===== config.mk =====
export PLATFORM = ihp-sg13g2
export DESIGN_NAME = alu_tx_sequencer
export DESIGN_NICKNAME = d
export VERILOG_FILES = /design/src/rtl/alu_tx_sequencer.sv
export SDC_FILE = /design/constraint.sdc
export NUM_CORES = 1
export LEC_CHECK = 0
export BUFFER_PORTS_ARGS = -buffer_cell sg13g2_buf_2
export CELL_PAD_IN_SITES_DETAIL_PLACEMENT = 0
export CELL_PAD_IN_SITES_GLOBAL_PLACEMENT = 1
export CORE_MARGIN = 20
export CORE_UTILIZATION = 49
export DETAILED_ROUTE_END_ITERATION = 8
export PLACE_DENSITY = 0.95
export SLEW_MARGIN = 20
export SYNTH_ARGS = -nofsm -noshare
export SYNTH_HDL_FRONTEND = slang
export SYNTH_SLANG_ARGS = --single-unit

===== constraint.sdc =====
create_clock -name clk -period 1.7 [get_ports clk]
set_input_delay 0.34 -clock clk [delete_from_list [all_inputs] [get_ports clk]]
set_output_delay 0.34 -clock clk [all_outputs]
set_load 0.03 [all_outputs]

===== src/rtl/alu_tx_sequencer.sv =====
// Sequences the four-bit ALU through operand load and execute, then ships the result over the UART.
// Define SEQ_ASCII_EN to send the result as two uppercase ASCII hex digits plus CR instead of one raw byte.
module alu_tx_sequencer #(
    parameter int unsigned SETTLE_CYCLES = 2,
    parameter int unsigned BUSY_TIMEOUT  = 255
) (
    input  logic       clk,
    input  logic       reset_n,
    input  logic       start,
    input  logic [3:0] op_a,
    input  logic [3:0] op_b,
    input  logic [3:0] op_sel,
    input  logic [7:0] alu_result,
    input  logic       uart_busy,
    output logic [3:0] data_input,
    output logic       save_a_n,
    output logic       save_b_n,
    output logic [3:0] alu_ena,
    output logic       uart_tx_en,
    output logic [7:0] uart_data,
    output logic       seq_busy,
    output logic       done,
    output logic       error
);

    typedef enum logic [2:0] {
        S_IDLE,
        S_LOAD_A,
        S_LOAD_B,
        S_EXEC,
        S_SEND,
        S_WAIT_ACK,
        S_WAIT_IDLE,
        S_DONE
    } state_t;

    localparam logic [3:0] SETTLE_LOAD = 4'(SETTLE_CYCLES - 1);
    localparam logic [7:0] TMO_LOAD    = 8'(BUSY_TIMEOUT - 1);

`ifdef SEQ_ASCII_EN
    localparam logic [1:0] LAST_IDX = 2'd2;

    function automatic logic [7:0] hex_char(input logic [3:0] n);
        return (n < 4'd10) ? (8'h30 + {4'h0, n}) : (8'h37 + {4'h0, n});
    endfunction

    function automatic logic [7:0] tx_byte(input logic [7:0] r, input logic [1:0] idx);
        case (idx)
            2'd0:    return hex_char(r[7:4]);
            2'd1:    return hex_char(r[3:0]);
            default: return 8'h0D;
        endcase
    endfunction
`else
    localparam logic [1:0] LAST_IDX = 2'd0;

    function automatic logic [7:0] tx_byte(input logic [7:0] r, input logic [1:0] idx);
        return (idx == 2'd0) ? r : 8'h00;
    endfunction
`endif

    state_t     state, state_next;
    logic [3:0] a_q, b_q, op_q;
    logic [3:0] settle_cnt;
    logic [7:0] tmo_cnt;
    logic [7:0] result_q;
    logic [1:0] byte_idx;
    logic       tmo_expired;
    logic       last_byte;

    // The strobe cycle counts as the first elapsed timeout cycle.
    assign tmo_expired = (tmo_cnt <= 8'd1);
    assign last_byte   = (byte_idx == LAST_IDX);

    always_ff @(posedge clk or negedge reset_n) begin
        if (!reset_n) begin
            state <= S_IDLE;
        end else begin
            state <= state_next;
        end
    end

    always_comb begin
        state_next = state;
        data_input = '0;
        save_a_n   = 1'b1;
        save_b_n   = 1'b1;
        alu_ena    = '0;
        uart_tx_en = 1'b0;
        seq_busy   = 1'b1;
        done       = 1'b0;
        case (state)
            S_IDLE: begin
                seq_busy = 1'b0;
                if (start) state_next = S_LOAD_A;
            end
            S_LOAD_A: begin
                data_input = a_q;
                save_a_n   = 1'b0;
                state_next = S_LOAD_B;
            end
            S_LOAD_B: begin
                data_input = b_q;
                save_b_n   = 1'b0;
                state_next = S_EXEC;
            end
            S_EXEC: begin
                alu_ena = op_q;
                if (settle_cnt == '0) state_next = S_SEND;
            end
            S_SEND: begin
                alu_ena = op_q;
                if (!uart_busy) begin
                    uart_tx_en = 1'b1;
                    state_next = S_WAIT_ACK;
                end
            end
            S_WAIT_ACK: begin
                alu_ena = op_q;
                // A busy rise in the expiry cycle still counts as an acknowledge.
                if (uart_busy)        state_next = S_WAIT_IDLE;
                else if (tmo_expired) state_next = S_DONE;
            end
            S_WAIT_IDLE: begin
                alu_ena = op_q;
                if (!uart_busy) state_next = last_byte ? S_DONE : S_SEND;
            end
            S_DONE: begin
                alu_ena    = op_q;
                done       = 1'b1;
                state_next = S_IDLE;
            end
            default: state_next = S_IDLE;
        endcase
    end

    always_ff @(posedge clk or negedge reset_n) begin
        if (!reset_n) begin
            a_q        <= '0;
            b_q        <= '0;
            op_q       <= '0;
            settle_cnt <= '0;
            tmo_cnt    <= '0;
            result_q   <= '0;
            byte_idx   <= '0;
            uart_data  <= '0;
            error      <= 1'b0;
        end else begin
            case (state)
                S_IDLE: begin
                    if (start) begin
                        a_q   <= op_a;
                        b_q   <= op_b;
                        op_q  <= op_sel;
                        error <= 1'b0;
                    end
                end
                S_LOAD_B: settle_cnt <= SETTLE_LOAD;
                S_EXEC: begin
                    if (settle_cnt == '0) begin
                        result_q  <= alu_result;
                        uart_data <= tx_byte(alu_result, 2'd0);
                        byte_idx  <= '0;
                    end else begin
                        settle_cnt <= settle_cnt - 4'd1;
                    end
                end
                S_SEND: begin
                    if (!uart_busy) tmo_cnt <= TMO_LOAD;
                end
                S_WAIT_ACK: begin
                    if (!uart_busy) begin
                        if (tmo_expired) error <= 1'b1;
                        else             tmo_cnt <= tmo_cnt - 8'd1;
                    end
                end
                S_WAIT_IDLE: begin
                    if (!uart_busy && !last_byte) begin
                        byte_idx  <= byte_idx + 2'd1;
                        uart_data <= tx_byte(result_q, byte_idx + 2'd1);
                    end
                end
                default: ;
            endcase
        end
    end

endmodule


==> flow_summary.toml, run 1 <==
[outcome]
status = "finished, final reports clean"

[clocking]
clock_latency_ps = 230
cts_root_buf = "buf_4"
cts_resized = 0
cts_setup_buffers = 0
clock_sinks = 46
tritoncts = "built"
cts-buffers-inserted = 9
clockBufferDepth = 2
cts_max_level = 3
clk_pin_slew_ps = 50
cts_hold_buf = 0

[final_layout]
num-nets-final = 313
fillers = 460
drive_above_1_share_pct = 21.1
num_antenna_cells = 0
fin_cells = 289
areaGrowthSynthToFinish_pct = 11.3

[synthesis]
syn-num-nets = 251
syn_avg_cell_area_sq_um = 18.9
synth_cells = 227
synth.distinct_cells = 29
syn_area_sq_mm = 0.00428
yosys_warnings = 1
synth_seq_area_share_pct = 52.7
synth-seq-cells = 46

[setup_path]
crit_fanout = 8
rr_endpoint = "a_q[0]$_DFFE_PN0P_"
path_class = "flop to output pin"
r2r_slack_ps = 400
reg2reg_depth = 5
cp.required_ps = 1360
crit_path_top_delay_cell = "dfrbpq_1"
crit_family = "buffers and inverters"
crit_path_end_kind = "output pin"
arrival_ps = 1180
crit_buf_inv = 3
critPathMaxStageDelay_ps = 250
start_kind = "flop"
worstSetupStartpoint = "state[2]$_DFFE_PN0P_"
crit_end = "data_input[3]"
r2r_start = "state[2]$_DFFE_PN0P_"
cp.depth = 6
crit_chain = "buf_1, nor2_1, and2_1, a22oi_1, inv_1, buf_2"

[place]
globalplace.congestion = 0.534
post-place-cells = 278
port_buffers = 45
hpwlAfterDp_um = 5550

[job]
max-cap-violations = 0

[die]
start_util_pct = 50.7
io_pins = 46
die_w_um = 133
core_sq_mm = 0.00845
die_height_um = 133
fp-row-count = 24
tap_cells = 0
die_area_sq_mm = 0.0178

[power]
power.leakage_nw = 257
ir_worst_vdd_mv = 4.72
power.density_mw_per_mm2 = 855

[grt]
antenna_found_initial = 0
grt_first_pass_wirelength_um = 11300
grt_usage_pct = 5.72
grt_pass1_vias = 1842
grt_overflow_total = 0
grt_max_degree = 9

[routing]
drtAntennaViolNets = 0
firstDrtPassIters = 4
wire_per_inst_um = 24.4
highest_layer = "Metal4"
avgViaCountPerCell = 6.05
wirelength_um = 7050
drcViolationCount = 0
drt-metal2-wl_um = 3860
drt_iter0_drc = 98
wl_metal3_um = 3050
metal4_length_um = 132
vias = 1748

[sta]
post-route-period-util_pct = 89.4
finalSetupViolations = 0
rsz0062_at_grt = "no"
finalHoldViolations = 0
worst_pin_slew_ps = 541
tns_ps = 0
whs_ps = 258
max_freq_ghz = 0.658
finClkSkew_ps = 5.99
report.final.slew_viol_count = 0
fin_crit_ps = 1520
slew-limit-headroom_pct = 78.4
drv_fanout = 0

[worst_hold_path]
hold_depth = 2
hold_path_class = "input port to flop"
==> how the worst min path moves through the flow <==
stage,start,end,slack (ps)
floorplan,settle_cnt[3]$_DFFE_PN0P_,settle_cnt[3]$_DFFE_PN0P_,270
global placement,error$_DFFE_PN0P_,error$_DFFE_PN0P_,280
detailed placement,settle_cnt[3]$_DFFE_PN0P_,settle_cnt[3]$_DFFE_PN0P_,280
CTS,start,error$_DFFE_PN0P_,250
global route,start,error$_DFFE_PN0P_,240
finish,start,error$_DFFE_PN0P_,260
==> cells in the mapped netlist <==
library cell,n,area (sq um)
nor2b_1,5,45.4
nand2b_1,8,72.6
inv_1,12,65.3
nand3b_1,7,88.9
o21ai_1,22,200
or3_1,2,25.4
nor4_1,4,43.5
a21oi_1,6,54.4
buf_2,4,36.3
a221oi_1,1,14.5
nand3_1,3,27.2
a21o_1,5,63.5
nor3_2,3,49.0
or2_1,2,18.1
nand2_1,21,152
and2_1,5,45.4
mux2_1,29,526
nor3_1,6,54.4
nor4_2,1,21.8
buf_16,1,45.4
a22oi_1,6,65.1
dfrbpq_1,46,2250
and3_1,1,12.7
buf_1,2,14.5
nor2_1,14,102
buf_8,3,70.8
or4_1,4,58.1
nand4_1,1,10.9
buf_4,3,43.5
==> layout by cell type, fill, tap and decap left out, drive strengths merged, types with 2 or more instances in the layout <==
cell type	count
or4	4
nor3	9
inv	14
dfrbpq	46
nor4	5
or3	2
or2	2
a21oi	6
nor2b	5
a22oi	6
nand3b	7
nand3	3
nor2	14
o21ai	22
nand2	21
mux2	29
a21o	5
and2	5
nand2b	8
buf	73
==> flip-flops by register name, indices dropped and copies added, names as in the netlist <==
name and cells:
state 3, result_q 8, op_q 4, byte_idx 2, uart_data 8, error 1, tmo_cnt 8, settle_cnt 4
a_q 4, b_q 4
==> stage by stage <==
step	total power [mW]	setup WS, ps	area, sq um	util (%)
after floorplan	3.39	384	4280	-
after global placement	3.63	273	4620	54.7
after detailed placement	3.68	247	4620	54.7
after CTS	4.11	164	4760	56.4
after global routing	4.29	38.8	4760	56.4
final	4.07	181	4760	56.4
==> kinds of logic (layout without fill, tap and decap cells) <==
| group | Yosys count | in the layout | share of synthesized area (%) |
|---|---|---|---|
| simple gates | 87 | 87 | 19.3 |
| flops | 46 | 46 | 52.7 |
| compound gates | 40 | 40 | 9.28 |
| mux | 29 | 29 | 12.3 |
| buf+inv | 25 | 87 | 6.44 |
==> area by class of cell <==
cell class	count	area, sq um	share of cell area (%)
Sequential cell	46	2250	47.3
Multi-Input combinational cell	156	1750	36.8
Timing Repair Buffer	64	552	11.6
Clock buffer	9	131	2.74
Inverter	12	65.3	1.37
Clock inverter	2	10.9	0.229
==> layer usage <==
layer | vias up | track usage, %
Metal1 | 949 | -
Metal2 | 768 | 14.8
Metal3 | 31 | 8.90
Metal4 | 0 | 0
Metal5 | - | 0
==> report_power, final <==
group | internal (mW) | switching [mW]
Combinational | 0.615 | 0.700
Sequential | 2.11 | 0.220
Clock | 0.198 | 0.228
(Power assumes the default switching activity.)
==> run 2: changes to the inputs <==
--- a/config.mk
+++ b/config.mk
@@ -9,9 +9,10 @@
 export CELL_PAD_IN_SITES_DETAIL_PLACEMENT = 0
 export CELL_PAD_IN_SITES_GLOBAL_PLACEMENT = 1
 export CORE_MARGIN = 20
-export CORE_UTILIZATION = 49
+export CORE_UTILIZATION = 45
 export DETAILED_ROUTE_END_ITERATION = 8
-export PLACE_DENSITY = 0.95
+export PLACE_DENSITY = 0.89
+export RECOVER_POWER = 25
 export SLEW_MARGIN = 20
 export SYNTH_ARGS = -nofsm -noshare
 export SYNTH_HDL_FRONTEND = slang
==> flow_summary.toml, run 2 (synthesis results as in run 1) <==
[outcome]
status = "finished, final reports clean"

[die]
core_sq_mm = 0.00916
tap_cells = 0
die_area_sq_mm = 0.0189
start_util_pct = 46.7
die_height_um = 138
die_w_um = 138
io_pins = 46
fp-row-count = 25

[clocking]
cts-buffers-inserted = 9
cts_setup_buffers = 0
clock_latency_ps = 230
cts_root_buf = "buf_4"
clockBufferDepth = 2
tritoncts = "built"
cts_max_level = 3
cts_resized = 0
clock_sinks = 46
cts_hold_buf = 0
clk_pin_slew_ps = 40

[setup_path]
r2r_start = "state[2]$_DFFE_PN0P_"
crit_path_end_kind = "output pin"
start_kind = "flop"
arrival_ps = 1180
cp.required_ps = 1360
path_class = "flop to output pin"
crit_end = "data_input[2]"
worstSetupStartpoint = "state[2]$_DFFE_PN0P_"
reg2reg_depth = 5
rr_endpoint = "b_q[1]$_DFFE_PN0P_"
r2r_slack_ps = 380
crit_fanout = 8

[sta]
whs_ps = 258
finalHoldViolations = 0
report.final.slew_viol_count = 0
max_freq_ghz = 0.658
finalSetupViolations = 0
drv_fanout = 0
rsz0062_at_grt = "no"
post-route-period-util_pct = 89.4
finClkSkew_ps = 5.46
tns_ps = 0
slew-limit-headroom_pct = 77.3
worst_pin_slew_ps = 568
fin_crit_ps = 1520

[grt]
grt_pass1_vias = 1819
grt_first_pass_wirelength_um = 11100
grt_usage_pct = 5.15
grt_max_degree = 9
antenna_found_initial = 0
grt_overflow_total = 0

[routing]
drtAntennaViolNets = 0
wirelength_um = 6880
avgViaCountPerCell = 5.97
wire_per_inst_um = 23.5
drt_iter0_drc = 64
firstDrtPassIters = 4
vias = 1744
drcViolationCount = 0

[job]
max-cap-violations = 0

[power]
netSwitchingFraction_pct = 27.9
clkPwrFrac_pct = 10.4
comb_power_share_pct = 32.4
pwr-share-seq_pct = 57.2
power.density_mw_per_mm2 = 850
ir_worst_vdd_mv = 6.97
internal_power_mw = 2.93
power.leakage_nw = 295
p_switching_mw = 1.13

[final_layout]
largestRegisters = "result_q (8), tmo_cnt (8), uart_data (8)"
seqCellArea_sq_mm = 0.00225
multi_input_area_sq_mm = 0.00175
fillers = 528
num_antenna_cells = 0
final_cell_mix = "dfrbpq_1 (46), buf_2 (44), mux2_1 (29), buf_1 (23), o21ai_1 (22)"
areaGrowthSynthToFinish_pct = 11.6
num-nets-final = 316
final_common_cell = "dfrbpq_1"
drive_above_1_share_pct = 19.5

[place]
port_buffers = 45
globalplace.congestion = 0.534
hpwlAfterDp_um = 5450

[worst_hold_path]
hold_path_class = "input port to flop"
==> run 2: how the worst min path moves through the flow <==
stage                                   start                        end  slack [ps]  cells past startpoint
CTS                                     start          error$_DFFE_PN0P_         250                      2
floorplan           settle_cnt[3]$_DFFE_PN0P_  settle_cnt[3]$_DFFE_PN0P_         270                      2
finish                                  start          error$_DFFE_PN0P_         260                      2
detailed placement  settle_cnt[3]$_DFFE_PN0P_  settle_cnt[3]$_DFFE_PN0P_         290                      2
global placement    settle_cnt[3]$_DFFE_PN0P_  settle_cnt[3]$_DFFE_PN0P_         290                      2
global route                            start          error$_DFFE_PN0P_         230                      2
==> run 2: area by class of cell <==
cell class / instances / share of cell area, %
Inverter: 12 / 1.37
Timing Repair Buffer: 67 / 11.8
Clock inverter: 2 / 0.228
Sequential cell: 46 / 47.2
Multi-Input combinational cell: 156 / 36.7
Clock buffer: 9 / 2.73
==> run 2: layer usage <==
metal | part of all wire, % | vias to the layer above | global-route usage (%) | wire, um
Metal1 | - | 955 | - | -
Metal2 | 55 | 779 | 13.2 | 3790
Metal3 | 44 | 10 | 8.05 | 3060
Metal4 | 0.42 | 0 | 0 | 29
Metal5 | 0 | - | 0 | 0
==> run 2: worst max-delay path: stages (launching register included) <==
cell and delay (ps):
dfrbpq_1 260, buf_1 180, nor2_1 70, and2_1 150
a22oi_1 110, inv_1 50, buf_2 110
==> run 2: power groups by stage <==
stage	clock (mW)	sequential (mW)	combinational, mW
2_1_floorplan	0	2.37	1.02
3_3_place_gp	0	2.34	1.31
3_5_place_dp	0	2.34	1.34
4_1_cts	0.438	2.33	1.33
5_1_grt	0.478	2.37	1.44
6_report	0.422	2.32	1.32
==> run 2: metrics by stage <==
stage               worst slack, ps  power [mW]  std cells  instance area (sq um)  util (%)
global placement                319        3.65        281                   4640      50.6
global route                   54.3        4.29        292                   4780      52.1
floorplan                       384        3.39        227                   4280         -
finish                          181        4.06        292                   4780      52.1
detailed placement              319        3.68        281                   4640      50.6
CTS                             169        4.10        292                   4780      52.2
==> run 3: changes to the inputs <==
--- a/config.mk
+++ b/config.mk
@@ -5,13 +5,14 @@
 export SDC_FILE = /design/constraint.sdc
 export NUM_CORES = 1
 export LEC_CHECK = 0
+export ABC_AREA = 1
 export BUFFER_PORTS_ARGS = -buffer_cell sg13g2_buf_2
 export CELL_PAD_IN_SITES_DETAIL_PLACEMENT = 0
 export CELL_PAD_IN_SITES_GLOBAL_PLACEMENT = 1
 export CORE_MARGIN = 20
 export CORE_UTILIZATION = 45
 export DETAILED_ROUTE_END_ITERATION = 8
-export PLACE_DENSITY = 0.89
+export PLACE_DENSITY = 0.91
 export RECOVER_POWER = 25
 export SLEW_MARGIN = 20
 export SYNTH_ARGS = -nofsm -noshare
==> flow_summary.toml, run 3 <==
[sta]
slew-limit-headroom_pct = 87.4
finalSetupViolations = 0
worst_pin_slew_ps = 315
tns_ps = 0
fin_crit_ps = 1500
max_freq_ghz = 0.669
finClkSkew_ps = 2.19
rsz0062_at_grt = "no"
finalHoldViolations = 0
drv_fanout = 0
post-route-period-util_pct = 87.9
report.final.slew_viol_count = 0

[grt]
antenna_found_initial = 0
grt_overflow_total = 0
grt_usage_pct = 5.60
grt_pass1_vias = 1995
grt_max_degree = 9
grt_first_pass_wirelength_um = 12100

[routing]
firstDrtPassIters = 4
wirelength_um = 7620
vias = 1949
drtAntennaViolNets = 0
drcViolationCount = 0
wire_per_inst_um = 22.0
drt_iter0_drc = 92
avgViaCountPerCell = 5.62

[die]
die_w_um = 138
fp-row-count = 25
die_height_um = 138
io_pins = 46
die_area_sq_mm = 0.0190
core_sq_mm = 0.00921
tap_cells = 0
start_util_pct = 46.9

[clocking]
cts_max_level = 3
clock_sinks = 46
tritoncts = "built"
cts_hold_buf = 0
cts_root_buf = "buf_4"
clock_latency_ps = 230
clk_pin_slew_ps = 40
cts-buffers-inserted = 9
cts_setup_buffers = 0
clockBufferDepth = 2
cts_resized = 0

[setup_path]
path_class = "flop to output pin"
crit_path_end_kind = "output pin"
start_kind = "flop"
cp.required_ps = 1360
crit_fanout = 6
arrival_ps = 1160
r2r_slack_ps = 490

[final_layout]
final_core_utilization_pct = 53.3
areaGrowthSynthToFinish_pct = 13.7
drive_above_1_share_pct = 20.2
num-nets-final = 371
final_common_cell = "nand2_1"
final_cell_mix = "nand2_1 (80), dfrbpq_1 (46), buf_2 (44), o21ai_1 (28), inv_1 (23)"
largestRegisters = "result_q (8), tmo_cnt (8), uart_data (8)"
num_antenna_cells = 0
fin_area_sq_mm = 0.00491

[synthesis]
synth_comb_area_leader = "simple AND/OR/NAND/NOR gates"
yosys-top-cells-area = "dfrbpq_1 (52%), nand2_1 (13%), mux2_1 (6.7%)"
synth_xor_area_share_pct = 0.672
syn-num-nets = 302
synth_cells = 278
synth-seq-cells = 46
synth_compound_area_share_pct = 7.48
syn_area_sq_mm = 0.00432
yosys_warnings = 1
syn_avg_cell_area_sq_um = 15.5
synth.distinct_cells = 21
yosysMostFrequentCell = "nand2_1"
synth_mux_area_share_pct = 6.72
synth_seq_area_share_pct = 52.2
synth_top_cell_by_area = "dfrbpq_1"
synth_top_area_share_pct = 52.2
synthFlopType = "dfrbpq_1"
synth-simple-area-share_pct = 27.6
synth_commonest_cells = "nand2_1 (80), dfrbpq_1 (46), o21ai_1 (28)"

[place]
post_dp_cell_area_sq_mm = 0.00477
hpwlAfterDp_um = 5990
port_buffers = 45
globalplace.congestion = 0.506

[job]
max-cap-violations = 0

[power]
netSwitchingFraction_pct = 29.9
internal_power_mw = 2.88
pwr-share-seq_pct = 56.9
p_switching_mw = 1.23
comb_power_share_pct = 32.6
clkPwrFrac_pct = 10.5
power.density_mw_per_mm2 = 837
power.leakage_nw = 292
ir_worst_vdd_mv = 6.76

[outcome]
status = "finished, final reports clean"

[worst_hold_path]
hold_path_class = "input port to flop"
## run 3: cell types whose count changed after synthesis, moves of 7 or more
cell	delta
nand3b_1	-7
nand2_1	+59
nand2_2	+8
nor2_1	+8
nand3_1	+17
inv_1	+9
mux2_1	-13
## run 3: final cells by class
cell class | instances | area, sq um
multi-input combinational | 202 | 1830
clock inverter | 2 | 10.9
sequential | 46 | 2250
inverter | 25 | 147
fill | 523 | 4300
clock buffer | 9 | 131
timing repair buffer | 63 | 537
## run 3: power groups by stage
stage	clock, mW	sequential, mW	combinational (mW)
2_1_floorplan	0	2.39	0.922
3_3_place_gp	0	2.35	1.32
3_5_place_dp	0	2.36	1.35
4_1_cts	0.449	2.34	1.35
5_1_grt	0.483	2.38	1.48
6_report	0.431	2.34	1.34
## run 3: critical path: stages (launching register included)
cell and delay (ps):
dfrbpq_1 260, inv_1 100, nor3_1 270, nand2_1 110
o21ai_1 60, buf_2 130
## run 3: layer usage
metal	vias to the layer above	wire length (um)	GRT usage [%]
Metal1	1072	-	-
Metal2	861	4290	14.3
Metal3	16	3260	8.74
Metal4	0	75	0
Metal5	-	0	0
## run 3: final timing paths
path | to | depth (start not counted) | startpoint
worst max register to register | tmo_cnt[3]$_DFFE_PN0P_ | 7 | state[2]$_DFFE_PN0P_
max in group asynchronous | tmo_cnt[1]$_DFFE_PN0P_ | 3 | reset_n
worst min-delay path | b_q[2]$_DFFE_PN0P_ | 3 | op_b[2]
worst min register to register | uart_data[1]$_DFFE_PN0P_ | 2 | uart_data[1]$_DFFE_PN0P_
worst max-delay path | data_input[0] | 5 | state[0]$_DFFE_PN0P_
min in group asynchronous | result_q[1]$_DFFE_PN0P_ | 1 | reset_n
## run 3: logic make-up (layout without fill, tap and decap cells)
| family | count (synthesis) | in the layout |
|---|---|---|
| AOI/OAI and AO/OA | 35 | 35 |
| xor gates and xnor gates | 2 | 2 |
| buffers and inverters | 30 | 99 |
| DFF | 46 | 46 |
| muxes | 16 | 16 |
| and+or+nand+nor | 149 | 149 |
## run 3: through the flow
stage	total power [mW]	std cells	setup WS [ps]	hold WS, ps
final	4.11	347	205	275
after floorplan	3.32	278	335	260
after CTS	4.15	347	186	261
after global routing	4.34	347	68.4	248
after detailed placement	3.71	336	448	278
after global placement	3.67	336	480	273
